===== src/rtl/i2s_pkg.sv =====
// Shared I2S definitions: mode encodings and default geometry for the transmit path.
package i2s_pkg;

   typedef enum logic {
      I2S_MODE_STD = 1'b0,
      I2S_MODE_LJ  = 1'b1
   } i2s_mode_e;

   localparam int I2S_DEF_DATA_W   = 24;
   localparam int I2S_DEF_SLOT_W   = 32;
   localparam int I2S_DEF_BCLK_DIV = 4;

endpackage


===== src/rtl/i2s_pair_fifo.sv =====
// Two-entry buffer of {left,right} sample pairs feeding the I2S serializer.
module i2s_pair_fifo #(
   parameter int WIDTH = 48
) (
   input  logic             clk_50,
   input  logic             reset,
   input  logic             wr_en,
   input  logic [WIDTH-1:0] wr_data,
   input  logic             rd_en,
   output logic [WIDTH-1:0] rd_data,
   output logic             full,
   output logic             empty
);

   logic [WIDTH-1:0] mem [2];
   logic             wr_ptr;
   logic             rd_ptr;
   logic [1:0]       count;
   logic             wr_fire;
   logic             rd_fire;

   assign full    = (count == 2'd2);
   assign empty   = (count == 2'd0);
   assign rd_data = mem[rd_ptr];
   assign wr_fire = wr_en && !full;
   assign rd_fire = rd_en && !empty;

   // Storage carries no reset; occupancy is tracked by count alone.
   always_ff @(posedge clk_50) begin
      if (wr_fire) mem[wr_ptr] <= wr_data;
   end

   always_ff @(posedge clk_50) begin
      if (reset) begin
         wr_ptr <= 1'b0;
         rd_ptr <= 1'b0;
         count  <= 2'd0;
      end else begin
         if (wr_fire) wr_ptr <= ~wr_ptr;
         if (rd_fire) rd_ptr <= ~rd_ptr;
         case ({wr_fire, rd_fire})
            2'b10:   count <= count + 2'd1;
            2'b01:   count <= count - 2'd1;
            default: count <= count;
         endcase
      end
   end

endmodule


===== src/rtl/i2s_tx.sv =====
// I2S / left-justified stereo transmitter with a two-pair input buffer.
// Optional macro I2S_TX_UNDERRUN_CNT_EN adds a saturating 16-bit underrun counter port.
module i2s_tx
   import i2s_pkg::*;
#(
   parameter int DATA_W   = I2S_DEF_DATA_W,
   parameter int SLOT_W   = I2S_DEF_SLOT_W,
   parameter int BCLK_DIV = I2S_DEF_BCLK_DIV
) (
   input  logic              clk_50,
   input  logic              reset,
   // Handshake: a pair transfers on a clk_50 edge where s_valid && s_ready;
   // the source holds s_valid and data stable until that edge.
   input  logic              s_valid,
   output logic              s_ready,
   input  logic [DATA_W-1:0] s_left,
   input  logic [DATA_W-1:0] s_right,
   input  logic              mode,
   output logic              bclk,
   output logic              daclrck,
   output logic              dacdat,
   output logic              underrun
`ifdef I2S_TX_UNDERRUN_CNT_EN
   ,
   output logic [15:0]       underrun_cnt
`endif
);

   localparam int FRAME_W = 2 * SLOT_W;
   localparam int DIV_W   = $clog2(BCLK_DIV);
   localparam int K_W     = $clog2(FRAME_W);

   logic [DIV_W-1:0]    div_cnt;
   logic                started;
   logic [K_W-1:0]      k;
   logic [K_W-1:0]      k_nxt;
   logic [FRAME_W-1:0]  frame_sr;
   logic [FRAME_W-1:0]  frame_load;
   logic [FRAME_W-1:0]  frame_nxt;
   i2s_mode_e           mode_q;
   i2s_mode_e           mode_nxt;
   logic                prev_lj;
   logic                lj_nxt;
   logic                div_wrap;
   logic                fall;
   logic                frame_start;
   logic                pop;
   logic                fifo_full;
   logic                fifo_empty;
   logic [2*DATA_W-1:0] head;

   assign s_ready  = !reset && !fifo_full;
   assign div_wrap = (div_cnt == DIV_W'(BCLK_DIV - 1));
   // The very first wrap after reset acts as a falling edge so frame 0 opens with bclk low.
   assign fall     = div_wrap && (bclk || !started);

   i2s_pair_fifo #(
      .WIDTH (2 * DATA_W)
   ) u_fifo (
      .clk_50  (clk_50),
      .reset   (reset),
      .wr_en   (s_valid && s_ready),
      .wr_data ({s_left, s_right}),
      .rd_en   (pop),
      .rd_data (head),
      .full    (fifo_full),
      .empty   (fifo_empty)
   );

   always_comb begin
      k_nxt = k;
      if (fall) begin
         if (!started || k == K_W'(FRAME_W - 1)) k_nxt = '0;
         else                                    k_nxt = k + 1'b1;
      end
      frame_start = fall && (k_nxt == '0);
      pop         = frame_start && !fifo_empty;
      frame_load  = '0;
      if (pop) begin
         frame_load[FRAME_W-1 -: DATA_W] = head[2*DATA_W-1 -: DATA_W];
         frame_load[SLOT_W-1 -: DATA_W]  = head[DATA_W-1:0];
      end
      // frame_sr MSB is always the left-justified bit of the period being driven.
      frame_nxt = frame_start ? frame_load : {frame_sr[FRAME_W-2:0], 1'b0};
      mode_nxt  = frame_start ? i2s_mode_e'(mode) : mode_q;
      lj_nxt    = frame_nxt[FRAME_W-1];
   end

   always_ff @(posedge clk_50) begin
      if (reset) begin
         div_cnt  <= '0;
         started  <= 1'b0;
         k        <= '0;
         bclk     <= 1'b0;
         daclrck  <= 1'b1;
         dacdat   <= 1'b0;
         underrun <= 1'b0;
         frame_sr <= '0;
         mode_q   <= I2S_MODE_STD;
         prev_lj  <= 1'b0;
      end else begin
         div_cnt  <= div_wrap ? '0 : div_cnt + 1'b1;
         underrun <= frame_start && fifo_empty;
         if (div_wrap) begin
            started <= 1'b1;
            if (started) bclk <= ~bclk;
         end
         if (fall) begin
            k        <= k_nxt;
            frame_sr <= frame_nxt;
            mode_q   <= mode_nxt;
            prev_lj  <= lj_nxt;
            daclrck  <= (k_nxt >= K_W'(SLOT_W));
            // Standard I2S replays the previous period's left-justified bit.
            dacdat   <= (mode_nxt == I2S_MODE_LJ) ? lj_nxt : prev_lj;
         end
      end
   end

`ifdef I2S_TX_UNDERRUN_CNT_EN
   always_ff @(posedge clk_50) begin
      if (reset)                                         underrun_cnt <= '0;
      else if (frame_start && fifo_empty && underrun_cnt != 16'hFFFF) underrun_cnt <= underrun_cnt + 16'd1;
   end
`endif

endmodule

===== config.mk =====
export PLATFORM = asap7
export DESIGN_NAME = i2s_tx
export DESIGN_NICKNAME = d
export VERILOG_FILES = /design/src/rtl/i2s_pkg.sv /design/src/rtl/i2s_pair_fifo.sv /design/src/rtl/i2s_tx.sv
export SDC_FILE = /design/constraint.sdc
export NUM_CORES = 1
export LEC_CHECK = 0
export ABC_AREA = 1
export BUFFER_PORTS_ARGS = -buffer_cell BUFx2_ASAP7_75t_R
export CELL_PAD_IN_SITES_DETAIL_PLACEMENT = 1
export CELL_PAD_IN_SITES_GLOBAL_PLACEMENT = 2
export CORE_MARGIN = 1.2
export CORE_UTILIZATION = 36
export CORNER = TC
export DETAILED_ROUTE_END_ITERATION = 10
export GPL_TIMING_DRIVEN = 1
export PLACE_DENSITY = 0.88
export SLEW_MARGIN = 30
export SYNTH_ARGS = -nofsm -noshare
export SYNTH_HDL_FRONTEND = slang
export SYNTH_SLANG_ARGS = --single-unit

===== constraint.sdc =====
# times in ps, capacitances in fF
create_clock -name clk_50 -period 230 [get_ports clk_50]
set_input_delay 23 -clock clk_50 [delete_from_list [all_inputs] [get_ports clk_50]]
set_output_delay 23 -clock clk_50 [all_outputs]
set_load 0.5 [all_outputs]

==> results of run 1 <==
## where the power goes
group	switching (µW)	internal, µW
logic	206	297
clock network	372	479
registers	101	1090
total	679	1860
## area by class of cell
| cell class | instances | area, µm² |
|---|---|---|
| inverter | 128 | 5.80 |
| multi-input combinational | 519 | 54.0 |
| tap | 128 | 3.73 |
| sequential | 171 | 49.9 |
| clock buffer | 23 | 4.97 |
| clock inverter | 9 | 1.62 |
| fill | 1955 | 155 |
| timing repair buffer | 289 | 28.2 |
## cell families (layout without fill, tap and decap cells)
group           after synthesis  in the layout
compound gates              271            271
simple gates                246            247
buf+inv                     195            449
flops                       171            171
xor+xnor                      1              1
## metal layers
| layer | share of wire (%) | wire, µm |
|---|---|---|
| M2 | 40 | 1060 |
| M3 | 52 | 1360 |
| M4 | 5.8 | 153 |
| M5 | 2.1 | 54 |
| M6 | 0 | 0 |
| M7 | 0 | 0 |
## worst max-delay path by stage
stage,endpoint
after CTS,frame_sr[57]
after global placement,u_fifo.mem[1][28]
final,u_fifo.mem[1][13]
after global routing,frame_sr[52]
after floorplan,u_fifo.mem[1][10]
after detailed placement,u_fifo.mem[1][26]
## sequential cells by signal (all words and copies together) (netlist names), 2 cells and up, named ones only
name	count
u_fifo.count	2
frame_sr	55
k	6
u_fifo.mem	96
div_cnt	2
## metrics by stage
stage	setup WS [ps]	std cells	TNS (ps)
after floorplan	-34.3	884	-3423
after global placement	-27.1	1055	-2627
after detailed placement	-31.7	1055	-3041
after CTS	-25.3	1260	-1818
after global routing	-38.4	1267	-4023
final	-29.1	1267	-2842
## worst reg2reg max path, stage by stage, from the launching register on
cell and delay, ps:
DFFHQNx1 58, INVx2 13, OA21x2 25, AND2x4 22, INVx4 9, OR2x6 38
BUFx24 35, NAND2x2 21, OA21x2 24
## placed cells by master, fill, tap and decap left out, types with 2 or more instances in the layout
master and n:
INVx4 2, OR2x6 2, AO22x1 42, AND2x4 2
NAND3x1 3, NOR2x1 55, INVx6 2, AO21x1 100
NAND3x2 2, AND3x1 98, AND4x1 3, BUFx2 202
AO22x2 12, AOI21x1 6, OAI21x1 5, NOR2x2 3
DFFHQNx1 169, BUFx24 3, BUFx4 2, INVx2 8
BUFx12f 17, CKINVDCx5p33 3, INVx1 118, AND2x2 13
INVx5 2, BUFx6f 31, BUFx3 33, BUFx10 21
NAND2x2 47, OA21x2 103, NAND2x1 17, BUFx16f 2
## repair_timing
action,4_1_cts,5_1_grt
hold buffers,147,0
pin swaps,41,38
resized for setup,108,31
endpoints found under the setup margin,163,165
hold endpoints to repair,105,0
setup buffers,10,4
gates cloned,17,5
==> metrics.cfg, run 1 <==
[outcome]
status = finished with violations
violations = negative setup slack

[cells_and_area]
n_antenna_cell = 0
fin_util_pct = 48.9
area_delta_synth_final_pct = 33.0
drive_gt1_share_pct = 45.7
post-route-cell-area_um2 = 148
nNetsFinal = 1178

[setup_path]
endpoint_kind = flop
worst-path-max-fanout = 8
critical_path.cell_chain = INVx2, OA21x2, AND2x4, INVx4, OR2x6, BUFx24, NAND2x2, OA21x2
slowest_stage = DFFHQNx1
cp.arrival_ps = 332
startpoint = u_fifo.count[0]
cp_common_cell = OA21x2
r2r_cells = 8
crit_cells = 8
regToRegSetupSlack_ps = -29
critPathTopFamily = simple AND/OR/NAND/NOR gates
critPathMaxStageDelay_ps = 58
reg2reg_to = u_fifo.mem[1][13]
cp.required_ps = 303
critical_path_buf_inv_count = 3
reg2reg_from = u_fifo.count[0]
startpoint_type = flop
crit_type = reg2reg

[min_path]
hp-class = in2reg
hold_path.startpoint = reset
hold_depth = 5
min_to = u_fifo.count[0]

[yosys]
syn-num-nets = 936
ys.flop_type = DFFHQNx1
synth_most_common_cell = DFFHQNx1
synth-xor-area-share_pct = 0.144
synth_top_area_share_pct = 44.7
async_flop_share_pct = 0
yosys.area_share.simple_pct = 19.8
ys_warn_count = 1
ys_ff_latch = 171
synthTopCellsByArea = DFFHQNx1 (45%), OA21x2 (9.4%), AO21x1 (7.9%)
synth-compound-area-share_pct = 25.2
avgSynthCellArea_um2 = 0.126
synthAdderAreaFrac_pct = 0
synth_comb_area_leader = compound AO/OA/AOI/OAI gates
syn_area_um2 = 111
ys_top_cells_by_count = DFFHQNx1 (171), INVx1 (126), OA21x2 (103)
synthCells = 884
yosysSeqAreaShare_pct = 44.7
synth_top_area_cell = DFFHQNx1
synth.distinct_cells = 27

[global_route]
grt_use_total_pct = 7.94
grt_pass1_vias = 8248
grt_max_degree = 65
m3_usage_pct = 17.2
grt_first_pass_wirelength_um = 4100
grt.overflow.total = 0
use_m2_pct = 17.4
gr-usage-m4_pct = 1.63
grt.busiest_layer = M2

[timing]
fin_skew_ps = 6.06
period_minus_slack_ps = 259
hold_slack_ps = 8.16
post-route-period-util_pct = 113
max_clock_freq_mhz = 3860
finalMaxSlewViolations = 0
setup_ws_ps = -29.1
rsz0062_at_grt = true
finalHoldViolCount = 0
setup_viol = 165
slew-limit-headroom_pct = 48.5
tightest_slew_ps = 165

[clock_tree]
cts_root_buf = BUFx4
numCtsBuffers = 17
clkTransAtPathRegs_ps = 17
clk_latency_ps = 87
clock-sinks = 171
clockBufferDepth = 2
cts_tree = done
cts_max_level = 4

[drt]
first_pass_iters = 3
drtAntennaViolNets = 0
num_vias = 8461
route.detailed.drc = 0
vias_per_cell = 6.68
drtIter0Drc = 120
wl_per_cell_um = 2.07
drt-total-wl_um = 2620

[power]
p_per_area_nw_per_um2 = 17100
ir_drop_v = 0.00592
leakagePower_uw = 0.153
p_total_uw = 2540

[flow_run]
maxCapViolCount = 0

[floorplanning]
die_w_um = 20.0
num_rows = 64
die_y_um = 20.0
initial_core_util_pct = 36.7
ioPinCount = 57
die_area_um2 = 400
design.core.area_um2 = 303

[place]
place_area_um2 = 121
dp_hpwl_um = 1390
gp_congestion = 0.516
numPortBuffers = 56

Power figures use the tool's default switching activity.
==> inputs of run 2 (changes only) <==
- CORE_UTILIZATION: 36 -> 37
- CTS_BUF_LIST: default -> BUFx8_ASAP7_75t_R
- PLACE_DENSITY: 0.88 -> 0.9
==> run 2 against run 1 <==
  * The run still ends with negative setup slack unresolved
  * Clock power is 24% lower
  * Combinational power about the same
  * Via count decreased by 3.0%
  * First-iteration DRC count is 5.8% higher
  * Total power is 7.9% lower
  * Final cell count down 3.3%
  * Cell area is 2.3% lower
  * Critical path depth shrank 1
  * Fmax is 0.85% higher
  * Worst setup slack gained 2.2 ps
  * Sequential share of layout area grew 0.78 points
==> metrics.cfg, run 2 (same netlist as run 1, synthesis figures left out) <==
[outcome]
status = finished with violations
violations = negative setup slack

[min_path]
hold_depth = 3
min_to = u_fifo.mem[1][0]
hold_path.startpoint = s_right[0]
hp-class = in2reg

[timing]
slew-limit-headroom_pct = 40.3
finalHoldViolCount = 0
setup_ws_ps = -26.9
post-route-period-util_pct = 112
period_minus_slack_ps = 257
tightest_slew_ps = 191
fin_skew_ps = 7.74
max_clock_freq_mhz = 3890
rsz0062_at_grt = true
finalMaxSlewViolations = 0
setup_viol = 166

[clock_tree]
clk_latency_ps = 68
clock-sinks = 171
clockBufferDepth = 2
cts_root_buf = BUFx8
cts_tree = done
numCtsBuffers = 17
clkTransAtPathRegs_ps = 20
cts_max_level = 4

[cells_and_area]
area_delta_synth_final_pct = 29.9
largest_register = u_fifo.mem
n_antenna_cell = 0
stdcell_count = 1225
drive_gt1_share_pct = 44.9
fillers = 1872
top_regs = u_fifo.mem x96, frame_sr x55, k x6
seq_area_um2 = 49.9
nNetsFinal = 1139
largest_reg_flops = 96
final_common_cell = DFFHQNx1
final_cell_mix = DFFHQNx1 (169), BUFx2 (152), INVx1 (120)
multi_input_area_um2 = 54.4

[power]
p_total_uw = 2340
leakagePower_uw = 0.149
p_per_area_nw_per_um2 = 16200
ir_drop_v = 0.00511

[global_route]
grt.overflow.total = 0
grt_first_pass_wirelength_um = 4010
grt_pass1_vias = 7929
grt_max_degree = 65
grt_use_total_pct = 8.00

[drt]
first_pass_iters = 4
wl_per_cell_um = 2.17
num_vias = 8211
drtIter0Drc = 127
route.detailed.drc = 0
drt-total-wl_um = 2660
vias_per_cell = 6.70
drtAntennaViolNets = 0

[setup_path]
reg2reg_from = k[0]
cp.required_ps = 282
cp.arrival_ps = 309
regToRegSetupSlack_ps = -27
startpoint_type = flop
reg2reg_to = frame_sr[26]
worst-path-max-fanout = 12
r2r_cells = 7
endpoint_kind = flop
crit_type = reg2reg

[floorplanning]
num_rows = 63
initial_core_util_pct = 37.9
die_y_um = 19.8
die_w_um = 19.8
design.core.area_um2 = 294
die_area_um2 = 390
ioPinCount = 57

[place]
dp_hpwl_um = 1410
gp_congestion = 0.520
place_ws_ps = -30.9
numPortBuffers = 56
placedCellCount = 1054

[flow_run]
maxCapViolCount = 0

==> run 2: power breakdown <==
part	switching [µW]	leakage (µW)	internal, µW
logic	203	0.105	301
clock network	365	0.00576	286
registers	103	0.0385	1080
==> run 2: final cells by class <==
cell class	count	area share [%]
tap	126	2.54
inverter	128	3.97
multi-input combinational	519	37.6
sequential	171	34.5
clock inverter	14	1.39
timing repair buffer	250	18.0
clock buffer	17	2.05
==> run 2: worst max-delay path by stage <==
stage / start / endpoint / cells past startpoint
final: k[0] / frame_sr[26] / 7
after global routing: k[0] / u_fifo.count[0] / 9
after CTS: div_cnt[1] / dacdat / 10
after detailed placement: started / u_fifo.count[0] / 9
after global placement: started / u_fifo.count[0] / 9
after floorplan: u_fifo.count[0] / u_fifo.mem[1][10] / 9
==> run 2: metal layers <==
| layer | GRT usage, % | wire [µm] | vias up |
|---|---|---|---|
| M7 | 0 | 0 | - |
| M6 | 0 | 0 | 0 |
| M5 | 1.59 | 48 | 0 |
| M4 | 1.85 | 178 | 44 |
| M3 | 17.2 | 1390 | 334 |
| M2 | 18.0 | 1050 | 4521 |
| M1 | - | - | 3312 |
==> run 2: through the flow <==
step           hold WS [ps]  setup TNS (ps)  utilization [%]  cell area [µm²]
5_1_grt               0.360           -3914             49.3              145
3_3_place_gp           51.5           -2445             41.0              121
3_5_place_dp           51.8           -2996             41.0              121
6_report               2.68           -2520             49.3              145
2_1_floorplan          33.8           -3423                -              113
4_1_cts               0.200           -1417             47.5              140
==> run 2: critical path: stages (launching register included) <==
cell      delay, ps
DFFHQNx1         67
NOR2x2           24
NAND2x2          20
OAI21x1          18
NOR2x2           32
BUFx6f           30
AO22x1           26
OA21x2           21
==> run 2: timing repair <==
action | CTS | global route
cloned | 20 | 6
hold endpoints to repair | 99 | 4
hold buffers | 91 | 4
pin swaps | 51 | 37
setup buffers | 10 | 10
setup endpoints to repair | 167 | 168
gates resized for setup | 95 | 75
==> inputs of run 3 (changes only) <==
- CORE_ASPECT_RATIO: default -> 1.4
- TNS_END_PERCENT: default -> 5
==> run 3 against run 2 <==
  * The flow still finishes with violations (negative setup slack)
  * Routed wire length shrank 10%
  * Non-clock buffer count shrank 27
  * Largest power group unchanged
  * Register-to-register slack is essentially flat
  * Largest cell class unchanged
  * Die area grew 0.31%
  * Via count shrank 3.4%
  * Cell area shrank 4.5%
  * Critical path depth grew 1
==> metrics.cfg, run 3 (same netlist as run 1, synthesis figures left out) <==
[global_route]
grt.overflow.total = 0
grt_pass1_vias = 7859
grt_first_pass_wirelength_um = 3860
grt_use_total_pct = 7.60
grt_max_degree = 65

[drt]
drtAntennaViolNets = 0
drtIter0Drc = 121
first_pass_iters = 2
route.detailed.drc = 0
wl_m3_um = 1300
wl_m2_um = 912
vias_per_cell = 6.49
m4WireLength_um = 128
num_vias = 7932
wl_per_cell_um = 1.96
drt-total-wl_um = 2390

[cells_and_area]
largest_reg_flops = 96
top_regs = u_fifo.mem x96, frame_sr x55, k x6
largest_register = u_fifo.mem
final_cell_mix = DFFHQNx1 (169), BUFx2 (152), INVx1 (122)
area_delta_synth_final_pct = 24.1
n_antenna_cell = 0
drive_gt1_share_pct = 38.0
nNetsFinal = 1112
final_common_cell = DFFHQNx1
fin_util_pct = 46.8

[clock_tree]
clk_latency_ps = 65
numCtsBuffers = 17
clock-sinks = 171
cts_root_buf = BUFx8
cts_max_level = 4
clockBufferDepth = 2
cts_tree = done
clkTransAtPathRegs_ps = 20

[timing]
fin_skew_ps = 4.87
finalMaxSlewViolations = 0
setup_viol = 163
setup_ws_ps = -26.2
post-route-period-util_pct = 111
finalHoldViolCount = 0
max_clock_freq_mhz = 3900
rsz0062_at_grt = true
slew-limit-headroom_pct = 46.8
tightest_slew_ps = 170
tns_ps = -2482
period_minus_slack_ps = 256

[place]
gp_congestion = 0.514
dp_hpwl_um = 1410
numPortBuffers = 56
place_ws_ps = -29.8

[setup_path]
crit_type = reg2reg
endpoint_kind = flop
cp.arrival_ps = 309
startpoint_type = flop
cp.required_ps = 283
worst-path-max-fanout = 25

[power]
ir_drop_v = 0.00608
leakagePower_uw = 0.134
p_per_area_nw_per_um2 = 16400

[flow_run]
maxCapViolCount = 0

[floorplanning]
die_area_um2 = 391
die_w_um = 17.1
num_rows = 75
design.core.area_um2 = 295
initial_core_util_pct = 37.7
ioPinCount = 57
die_y_um = 22.9

[outcome]
violations = negative setup slack
status = finished with violations

[min_path]
hp-class = in2reg

run 3: cell count changes in the layout (fill, tap and decap cells not counted), moves of 3 or more:
cell,delta
NAND2x1,+45
NAND2x2,-45
BUFx12f,-15
AO22x1,+12
AO22x2,-12
BUFx6f,-9
BUFx16f,+3
run 3: area by class of cell:
| class | count | area (µm²) |
|---|---|---|
| fill | 1914 | 157 |
| multi-input combinational | 519 | 51.6 |
| sequential | 171 | 49.9 |
| timing repair buffer | 223 | 21.1 |
| inverter | 128 | 5.73 |
| tap | 150 | 4.37 |
| clock buffer | 18 | 3.15 |
| clock inverter | 14 | 2.39 |
run 3: metal layers:
| metal | GRT usage, % | up-vias | share of wire, % |
|---|---|---|---|
| M1 | - | 3258 | - |
| M2 | 16.2 | 4372 | 38 |
| M7 | 0 | - | 0 |
| M6 | 0 | 0 | 0 |
| M3 | 16.9 | 258 | 54 |
| M4 | 1.73 | 44 | 5.4 |
| M5 | 1.80 | 0 | 2.0 |
run 3: repair_timing:
action,4_1_cts,5_1_grt
resized for setup,46,14
setup buffers,6,2
hold endpoints to repair,99,0
hold buffers,95,0
setup endpoints to repair,166,167
cloned,8,0
pin swaps,13,48
run 3: critical path, stage by stage, from the launching register on:
cell and delay [ps]:
DFFHQNx1 57, INVx1 17, OA21x2 27, AND2x4 24, INVx4 10, OR2x6 33, BUFx12f 25, NAND2x1 16
OA21x2 23
run 3: path summary, 6_finish.rpt:
kind	slack, ps	from	depth (start not counted)	to
worst max register to register	-26	u_fifo.count[0]	8	u_fifo.mem[1][32]
worst min register to register	64	u_fifo.mem[0][34]	2	u_fifo.mem[0][34]
worst min-delay path	3	s_right[0]	3	u_fifo.mem[1][0]
worst max-delay path	-26	u_fifo.count[0]	8	u_fifo.mem[1][32]
run 3: per-stage QoR:
stage	hold slack (ps)	total power, µW	std cells	area [µm²]
6_report	3.24	2270	1223	138
5_1_grt	0.156	2330	1223	138
4_1_cts	1.30	2270	1221	138
3_5_place_dp	51.9	1590	1081	121
3_3_place_gp	51.7	1580	1081	121
2_1_floorplan	33.8	1520	884	112
run 3: power by group:
group	switching (µW)	total [µW]	internal, µW
Sequential	79.8	1160	1080
Clock	358	658	299
Combinational	191	449	258
Total	629	2270	1640
